[src/rtl/alu_share_arbiter.sv]
// Two-requester round-robin arbiter in front of one shared N-bit ALU
// (MOV/ADD/SUB/AND/ORR/EOR with NZCV); the result is held until its owner takes it.
//
// state  | meaning
// S_IDLE | waiting for a request; grant driven combinationally from valids
// S_EXEC | captured operands go through the ALU; result/flags registered
// S_RESP | result offered to the owner until its rsp ready
module alu_share_arbiter #(
  parameter int N = 32
) (
  input  logic         clk,
  input  logic         rst_n,
  input  logic         req0_valid,
  output logic         req0_ready,
  input  logic [2:0]   req0_op,
  input  logic [N-1:0] req0_a,
  input  logic [N-1:0] req0_b,
  input  logic         req1_valid,
  output logic         req1_ready,
  input  logic [2:0]   req1_op,
  input  logic [N-1:0] req1_a,
  input  logic [N-1:0] req1_b,
  output logic         rsp0_valid,
  input  logic         rsp0_ready,
  output logic         rsp1_valid,
  input  logic         rsp1_ready,
  output logic [N-1:0] rsp_result,
  output logic [3:0]   rsp_flags,
  output logic         busy
);

  typedef enum logic [1:0] {S_IDLE, S_EXEC, S_RESP} state_t;

  state_t       state_q, state_d;
  logic         last_q, last_d;
  logic         owner_q, owner_d;
  logic [2:0]   op_q, op_d;
  logic [N-1:0] a_q, a_d;
  logic [N-1:0] b_q, b_d;
  logic [N-1:0] result_q, result_d;
  logic [3:0]   flags_q, flags_d;

  logic         gnt0, gnt1;
  logic [N:0]   sum;
  logic [N-1:0] alu_res;
  logic         alu_c, alu_v;

  // last_q holds the previous winner; on a tie the other requester wins
  always_comb begin
    gnt0 = 1'b0;
    gnt1 = 1'b0;
    if (state_q == S_IDLE) begin
      if (req0_valid && req1_valid) begin
        gnt0 = last_q;
        gnt1 = ~last_q;
      end else begin
        gnt0 = req0_valid;
        gnt1 = req1_valid;
      end
    end
  end

  always_comb begin
    sum     = '0;
    alu_res = a_q;
    alu_c   = 1'b0;
    alu_v   = 1'b0;
    case (op_q)
      3'b001: begin
        sum     = {1'b0, a_q} + {1'b0, b_q};
        alu_res = sum[N-1:0];
        alu_c   = sum[N];
        alu_v   = (a_q[N-1] == b_q[N-1]) && (alu_res[N-1] != a_q[N-1]);
      end
      3'b010: begin
        // carry out of a + ~b + 1 is the no-borrow flag
        sum     = {1'b0, a_q} + {1'b0, ~b_q} + {{N{1'b0}}, 1'b1};
        alu_res = sum[N-1:0];
        alu_c   = sum[N];
        alu_v   = (a_q[N-1] != b_q[N-1]) && (alu_res[N-1] != a_q[N-1]);
      end
      3'b011:  alu_res = a_q & b_q;
      3'b100:  alu_res = a_q | b_q;
      3'b101:  alu_res = a_q ^ b_q;
      default: alu_res = a_q;
    endcase
  end

  always_comb begin
    state_d    = state_q;
    last_d     = last_q;
    owner_d    = owner_q;
    op_d       = op_q;
    a_d        = a_q;
    b_d        = b_q;
    result_d   = result_q;
    flags_d    = flags_q;
    rsp0_valid = 1'b0;
    rsp1_valid = 1'b0;
    case (state_q)
      S_IDLE: begin
        if (gnt0 || gnt1) begin
          owner_d = gnt1;
          last_d  = gnt1;
          op_d    = gnt1 ? req1_op : req0_op;
          a_d     = gnt1 ? req1_a  : req0_a;
          b_d     = gnt1 ? req1_b  : req0_b;
          state_d = S_EXEC;
        end
      end
      S_EXEC: begin
        result_d = alu_res;
        flags_d  = {alu_res[N-1], (alu_res == '0), alu_c, alu_v};
        state_d  = S_RESP;
      end
      S_RESP: begin
        rsp0_valid = ~owner_q;
        rsp1_valid = owner_q;
        if (owner_q ? rsp1_ready : rsp0_ready) state_d = S_IDLE;
      end
      default: state_d = S_IDLE;
    endcase
  end

  always_ff @(posedge clk or negedge rst_n) begin
    if (!rst_n) begin
      state_q  <= S_IDLE;
      last_q   <= 1'b1;
      owner_q  <= 1'b0;
      op_q     <= '0;
      a_q      <= '0;
      b_q      <= '0;
      result_q <= '0;
      flags_q  <= '0;
    end else begin
      state_q  <= state_d;
      last_q   <= last_d;
      owner_q  <= owner_d;
      op_q     <= op_d;
      a_q      <= a_d;
      b_q      <= b_d;
      result_q <= result_d;
      flags_q  <= flags_d;
    end
  end

  assign req0_ready = gnt0;
  assign req1_ready = gnt1;
  assign rsp_result = result_q;
  assign rsp_flags  = flags_q;
  assign busy       = (state_q != S_IDLE);

endmodule

[config.mk]
export PLATFORM = asap7
export DESIGN_NAME = alu_share_arbiter
export DESIGN_NICKNAME = d
export VERILOG_FILES = /design/src/rtl/alu_share_arbiter.sv
export SDC_FILE = /design/constraint.sdc
export NUM_CORES = 1
export LEC_CHECK = 0
export ABC_AREA = 1
export BUFFER_PORTS_ARGS = -buffer_cell BUFx2_ASAP7_75t_R
export CAP_MARGIN = 40
export CORE_MARGIN = 3
export CORE_UTILIZATION = 60
export CORNER = TC
export CTS_CLUSTER_DIAMETER = 5
export DETAILED_ROUTE_END_ITERATION = 8
export HOLD_SLACK_MARGIN = 15.0
export PLACE_DENSITY = 0.81
export SLEW_MARGIN = 40
export SYNTH_ARGS = -nofsm -noshare
export SYNTH_HDL_FRONTEND = slang
export SYNTH_SLANG_ARGS = --single-unit
[constraint.sdc]
# times in ps, capacitances in fF
create_clock -name clk -period 600 [get_ports clk]
set_clock_uncertainty 10 [all_clocks]
set_input_delay 30 -clock clk [delete_from_list [all_inputs] [get_ports clk]]
set_output_delay 30 -clock clk [all_outputs]
set_load 0.5 [all_outputs]
; ---- Word level (Yosys, flattened, before mapping)
; Index checks and enable logic that the tools add are counted.
[totals]
reg_bits = 107
[op_classes]
bitwise = 6
n_addsub = 3
muxes = 16
reduce_logical = 9
eq_ne = 13
[ops]
columns = op, n
row1 = $pmux 32 s5, 1
row2 = $add 32x32->33, 2
row3 = $mux 32, 2
row4 = $add 33x1->33 const B, 1
row5 = $and 32x32->32, 1
row6 = $logic_not 32->1, 1
row7 = $not 32->32, 1
row8 = $or 32x32->32, 1
row9 = $xor 32x32->32, 1
row10 = $mux 1, 7
row11 = $eq 3x2->1 const B, 2
row12 = $eq 3x3->1 const B, 2
row13 = $pmux 2 s3, 1
row14 = $mux 2, 2
row15 = $pmux 1 s2, 2
row16 = $reduce_and 2->1, 2
row17 = $eq 3x1->1 const B, 1
row18 = $logic_and 1x1->1, 3
row19 = $mux 3, 1
row20 = $ne 1x1->1, 3
row21 = $eq 2x1->1 const B, 1
row22 = $eq 2x2->1 const B, 1
row23 = $logic_not 2->1, 1
row24 = $ne 2x1->1 const B, 1
row25 = other kinds (5), 6

; ---- Longest topological paths before layout
; Gate-level depths: netlist of run 1.
[logic_depth]
depth_word = 6
ltp_mapped = 19

; ---- Worst setup path after synthesis of run 1
; OpenSTA, ideal clock, no wires.
[synth_timing]
kind = register to register
start = reg a_q[1]
end = reg flags_q[2], in the netlist rsp_flags[2]
slack_ps = 171.0
required_time_ps = 566.6
n_path_buf = 0
setup_ps = 23.4
arrival_ps = 395.6
stages_incl_launch_ff = 17
cell_sequence = DFFASRHQNx1 > INVx1 > FAx1 > INVx1 > NAND2x1 > AOI21x1 > AOI21x1 > INVx1 > NAND2x1 > NAND2x1 > XOR2x2 > NOR2x1 > NOR2x1 > NAND2x1 > NOR3x1 > NAND3x1 > OAI21x1
[synth_via]
elab_chain_len = 4
elab_cells_between_ends = 8
cone_classes = 3 x add/sub / 1 x mux / 3 x bitwise / 1 x reduce/logical
[synth_rtl]
columns = element, line_no
row1 = start: declaration, 38  ; logic [N-1:0] a_q, a_d;
row2 = start signal: assignment, 131  ; a_q <= '0;
row3 = start signal: assignment, 140  ; a_q <= a_d;
row4 = $add 32x32->33, 77  ; sum = {1'b0, a_q} + {1'b0, ~b_q} + {{N{1'b0}}, 1'b1};
row5 = $add 33x1->33, 77
row6 = $pmux 32 s5 (*), 68  ; case (op_q)
row7 = $logic_not 32->1 (*), 113  ; flags_d = {alu_res[N-1], (alu_res == '0), alu_c, alu_v};
row8 = end signal: assignment, 143  ; flags_q <= flags_d;
row9 = end: declaration, 41  ; logic [3:0] flags_q, flags_d;
; Mark *: on every way between the ends. The rest lies on a longest branch, timed or not.
; A chain may end at the register's enable or synchronous reset.

; ---- Worst setup path after layout of run 1
[layout_timing]
start = reg op_q[2]
end = reg flags_q[2], in the netlist rsp_flags[2]
[layout_via]
elab_chain_len = 3
elab_cells_between_ends = 7
cone_classes = 5 x eq/ne / 1 x mux / 1 x reduce/logical
[layout_rtl]
columns = element, line_no
row1 = start: declaration, 37  ; logic [2:0] op_q, op_d;
row2 = start signal: assignment, 139  ; op_q <= op_d;
row3 = "$eq 3x3->1, or another cell as far along", 68
row4 = $pmux 32 s5 (*), 68
row5 = $logic_not 32->1 (*), 113
; Marks and branches as above.

==> results of run 1 <==
==> state kept, by name, indices dropped and copies added (netlist names) <==
register and cells:
owner_q 1, state_q 2, a_q 32, b_q 32
last_q 1, rsp_result 32, rsp_flags 3, op_q 3
==> cell type report <==
type | instances | area share [%]
Clock buffer | 10 | 0.449
Clock inverter | 4 | 0.165
Inverter | 225 | 4.51
Multi-Input combinational cell | 1167 | 55.9
Sequential cell | 106 | 18.2
Tap cell | 126 | 1.66
Tie cell | 106 | 2.10
Timing Repair Buffer | 504 | 17.0
==> synthesized netlist by cell type, types with 2 or more instances <==
cell type	instances	area, um^2
OA21x2	24	2.45
NAND3x1	19	3.05
NAND2x2	6	0.875
BUFx2	61	4.45
AOI221x1	6	1.22
AOI21x1	156	18.2
DFFASRHQNx1	106	40.2
AND3x1	13	1.14
AO221x1	16	2.33
NOR3x1	8	1.28
BUFx3	14	1.22
MAJx2	2	0.262
NOR2x2	5	0.729
OR2x2	9	0.787
INVx2	7	0.408
BUFx4f	4	0.467
AOI211x1	3	0.525
BUFx6f	2	0.292
AND4x1	4	0.408
OA211x2	11	1.28
XNOR2x2	14	2.25
XOR2x2	43	6.90
AO22x1	67	8.79
NOR2x1	197	17.2
FAx1	2	0.408
NAND2x1	180	15.7
AO21x1	136	11.9
OAI21x1	121	14.1
AND2x2	37	3.24
OR3x1	71	6.21
INVx1	218	9.54
AOI22x1	3	0.437
AO32x1	10	1.17
==> kinds of logic (layout without fill, tap and decap cells) <==
logic type      Yosys count  in the layout  synth area share [%]
compound gates          556            556                  34.9
simple gates            550            550                  28.2
buf+inv                 306            743                  9.09
flops                   106            106                  22.3
xor+xnor                 57             57                  5.08
fa+ha+maj                 4              4                 0.372
other cells               1            106                0.0243
==> stage by stage <==
stage / cells / hold slack (ps) / area [um^2]
2_1_floorplan: 1685 / -6.67 / 185
3_3_place_gp: 1924 / 48.6 / 196
3_5_place_dp: 1924 / 48.6 / 196
4_1_cts: 2246 / 20.8 / 220
5_1_grt: 2248 / 19.2 / 221
6_report: 2248 / 22.0 / 221
==> worst paths after layout <==
path	start	endpoint	cells after the start
worst min-delay path	req1_b[28]	b_q[28]$_DFFE_PN0P_	5
max in group asynchronous	rst_n	b_q[30]$_DFFE_PN0P_	7
worst min register to register	rsp_flags[1]$_DFFE_PN0P_	rsp_flags[1]$_DFFE_PN0P_	1
worst max-delay path	op_q[2]$_DFFE_PN0P_	rsp_flags[2]$_DFFE_PN0P_	12
min in group asynchronous	rst_n	last_q$_DFFE_PN1P_	6
worst max register to register	op_q[2]$_DFFE_PN0P_	rsp_flags[2]$_DFFE_PN0P_	12
==> routing by layer <==
metal  track usage [%]  share of wire (%)  up-vias
M2                26.8                 29     8883
M6                   0              0.053        0
M3                23.4                 45     1868
M5                2.53                3.1       10
M7                   0                  0        -
M4                7.94                 23      159
M1                   -                  -     6229
==> critical path, stage by stage (launching register included) <==
cell and delay [ps]:
DFFASRHQNx1 101, NOR2x1 26, INVx1 19, AND2x2 47
INVx1 77, BUFx3 51, AOI221x1 23, OAI21x1 22
NOR2x1 22, NAND2x1 14, NOR3x1 18, NAND3x1 13
OAI21x1 13
==> what timing repair did <==
action | 4_1_cts | 5_1_grt
endpoints found under the hold margin | 124 | 0
gates resized for setup | 0 | 0
setup buffers | 0 | 0
hold buffers | 308 | 0
==> results.toml, run 1 <==
[outcome]
outcome = "completed"

[sta]
rsz0062_at_grt = "no"
setup_violations = 0
slew_headroom_pct = 35.8
hold_violations = 0
fin_crit_ps = 482
setup_slack_ps = 118
setup_tns_ps = 0
clock.fmax_mhz = 2080
tightest_slew_ps = 205
drv_slew = 0
fin_crit_sh_pct = 80.3

[global_route]
grt_pass1_vias = 15400
gr-total-overflow = 0
track_usage_pct = 12.4
grt_pass1_wl_um = 8520
grt_max_degree = 71

[synthesis]
syn_area_um2 = 180
ys_ff_latch = 106
synth_cells = 1580
ys_types = 38
syn_area_per_cell_um2 = 0.114
ys.flop_type = "DFFASRHQNx1"
synthArstFlopShare_pct = 100
yosysSeqAreaShare_pct = 22.3
synth_warnings = 1

[setup_path]
crit_required_ps = 645
endpoint_kind = "flop"
criticalPathCategory = "flop to flop"
start_kind = "flop"
reg2reg_slack_ps = 118
arrival_ps = 527
crit_path_max_fanout = 20

[placed_design]
dpl_worst_slack_ps = 127
post-dp-hpwl_um = 4140
io_buffer_count = 180
gp_congestion = 0.625

[finish]
layout_commonest_cell = "BUFx2"
antenna_cells = 0
drive_gt1_share_pct = 32.1
nets = 2261
multiInputGateArea_um2 = 123
regArea_um2 = 40.2
mostFrequentLayoutCells = "BUFx2 (487), INVx1 (217), NOR2x1 (197)"
syn_to_final_growth_pct = 22.6
utilization_pct = 75.1
fill_cells = 1388

[floorplanning]
initial_core_util_pct = 61.3
die_x_um = 23.3
rows = 63
pin_count = 181
die-area_um2 = 544
coreArea_um2 = 294
die_h_um = 23.3

[detailed_routing]
wire_per_inst_um = 2.52
drt-pass1-iter-count = 6
num_vias = 17100
drt-vias-per-instance = 7.63
wl_m2_um = 1660
first_iter_violations = 279
wl_m4_um = 1280
antenna_left = 0
drc = 0
dr_wl_m3_um = 2540
drt_wl_total_um = 5660

[worst_hold_path]
holdCritPathClass = "input port to flop"

[clock_tree]
cts_buffer_depth = 2
numCtsBuffers = 9
cts_tree = "built"
clock_latency_ps = 73
ctsHtreeMaxLevel = 3
cts_root_buffer = "BUFx4"
cts.sinks = 106
clk_pin_slew_ps = 32

[run]
cap_violations = 0
Power of run 1 is left out: the tool's default activity adds up to more than one toggle a clock period on the data nets, which glitch-free logic cannot reach.
==> run 2, diff against run 1 <==
clock period = 500 ps   (was 600 ps; I/O delays follow)
==> run 2 against run 1 <==
Critical path depth up 4; die area did not move; fmax rose by 1.8%; critical endpoint unchanged; largest cell class unchanged.
==> results.toml, run 2 (synthesis results as in run 1) <==
[outcome]
outcome = "completed"

[clock_tree]
clock_latency_ps = 73
cts_root_buffer = "BUFx4"
clk_pin_slew_ps = 35
cts.sinks = 106
ctsHoldBuffers = 355
cts_tree = "built"
cts_buffer_depth = 2
ctsHtreeMaxLevel = 3
cts_setup_buffers = 0
numCtsBuffers = 9

[floorplanning]
pin_count = 181
rows = 63
initial_core_util_pct = 61.3
coreArea_um2 = 294
die_h_um = 23.3
die_x_um = 23.3
die-area_um2 = 544

[setup_path]
cp_num_buf_inv = 2
endpoint_kind = "flop"
slowest_delay_ps = 83
path_common_cell = "NAND2x1"
criticalPathCategory = "flop to flop"
cp_slowest_cell = "DFFASRHQNx1"
crit_cells = 16
crit_path_max_fanout = 4
crit_chain = "NOR2x1 -> FAx1 -> INVx1 -> NAND2x1 -> AOI21x1 -> AOI21x1 -> INVx1 -> NAND2x1 -> NAND2x1 -> XOR2x2 -> NOR2x1 -> NOR2x1 -> NAND2x1 -> NOR3x1 -> NAND3x1 -> OAI21x1"
critPathTopFamily = "simple AND/OR/NAND/NOR gates"
crit_required_ps = 543
ff2ff_path_depth = 16
arrival_ps = 516
start_kind = "flop"

[global_route]
gr-max-usage-layer = "M2"
use_m4_pct = 6.63
gr-total-overflow = 0
grt_pass1_vias = 15800
grt_max_degree = 71
m3_usage_pct = 25.3
grt_use_m2_pct = 27.8
grt_pass1_wl_um = 8790
track_usage_pct = 12.8

[finish]
mostFrequentLayoutCells = "BUFx2 (533), INVx1 (217), NOR2x1 (197)"
layout_commonest_cell = "BUFx2"
antenna_cells = 0
drive_gt1_share_pct = 34.0
syn_to_final_growth_pct = 25.9
layout.cells.non_filler = 2309
nets = 2320
utilization_pct = 77.1

[sta]
setup_violations = 0
rsz0062_at_grt = "no"
drv_slew = 0
slew_headroom_pct = 38.6
fin_crit_ps = 473
setup_tns_ps = 0
setup_slack_ps = 26.8
fin_crit_sh_pct = 94.6
hold_violations = 0
tightest_slew_ps = 196
clock.fmax_mhz = 2110

[detailed_routing]
drt-pass1-iter-count = 6
drt-vias-per-instance = 7.76
wire_per_inst_um = 2.64
drt_wl_total_um = 6090
num_vias = 17900
drc = 0
first_iter_violations = 435
antenna_left = 0

[worst_hold_path]
whs_path_depth = 5
holdCritPathClass = "input port to flop"

[placed_design]
post-dp-hpwl_um = 4120
dpl_worst_slack_ps = 44.4
dpl.cell_count = 1935
gp_congestion = 0.611
io_buffer_count = 180

[run]
cap_violations = 0
run 2: cell types whose count changed in the layout (fill, tap and decap cells not counted):
cell / delta
BUFx16f: +2
BUFx2: +46
BUFx3: +9
BUFx6f: +1
BUFx8: +2
CKINVDCx5p33: +3
INVx5: -2
run 2: stage by stage:
stage          hold slack (ps)  instance area, um^2
6_report                  19.8                  227
5_1_grt                   15.9                  227
4_1_cts                   15.1                  226
3_5_place_dp              46.4                  197
3_3_place_gp              46.1                  197
2_1_floorplan            -11.7                  185
run 2: worst paths after layout:
check	end	slack, ps	from
max	rsp_flags[2]$_DFFE_PN0P_	27	b_q[0]$_DFFE_PN0P_
min	op_q[1]$_DFFE_PN0P_	20	req1_op[1]
max reg2reg	rsp_flags[2]$_DFFE_PN0P_	27	b_q[0]$_DFFE_PN0P_
min reg2reg	rsp_flags[0]$_DFFE_PN0P_	48	rsp_flags[0]$_DFFE_PN0P_
max in group asynchronous	last_q$_DFFE_PN1P_	389	rst_n
min in group asynchronous	op_q[2]$_DFFE_PN0P_	22	rst_n
run 2: worst reg2reg max path, delay by kind of cell, from the launching register on:
family / cells / stage delay [ps]
simple gates: 9 / 178
flops: 1 / 83
fa+ha+maj: 1 / 58
compound gates: 3 / 54
xor+xnor: 1 / 36
buf+inv: 2 / 36
run 2: final cells by class:
class                   count  area (um^2)
fillers                  1296         67.2
clock buffers              11         1.30
well taps                 126         3.67
clock inverters             5         1.12
repair buffers            563         42.4
inverters                 225         9.96
tie cells                 106         4.64
multi-input cells        1167          123
flip-flops and latches    106         40.2
run 2: metal layers:
metal / wire, um / vias up
M6: 12 / 0
M1: - / 6350
M5: 236 / 8
M2: 1710 / 9214
M4: 1290 / 231
M3: 2840 / 2106
M7: 0 / -
Power of run 2 is left out for the same reason.
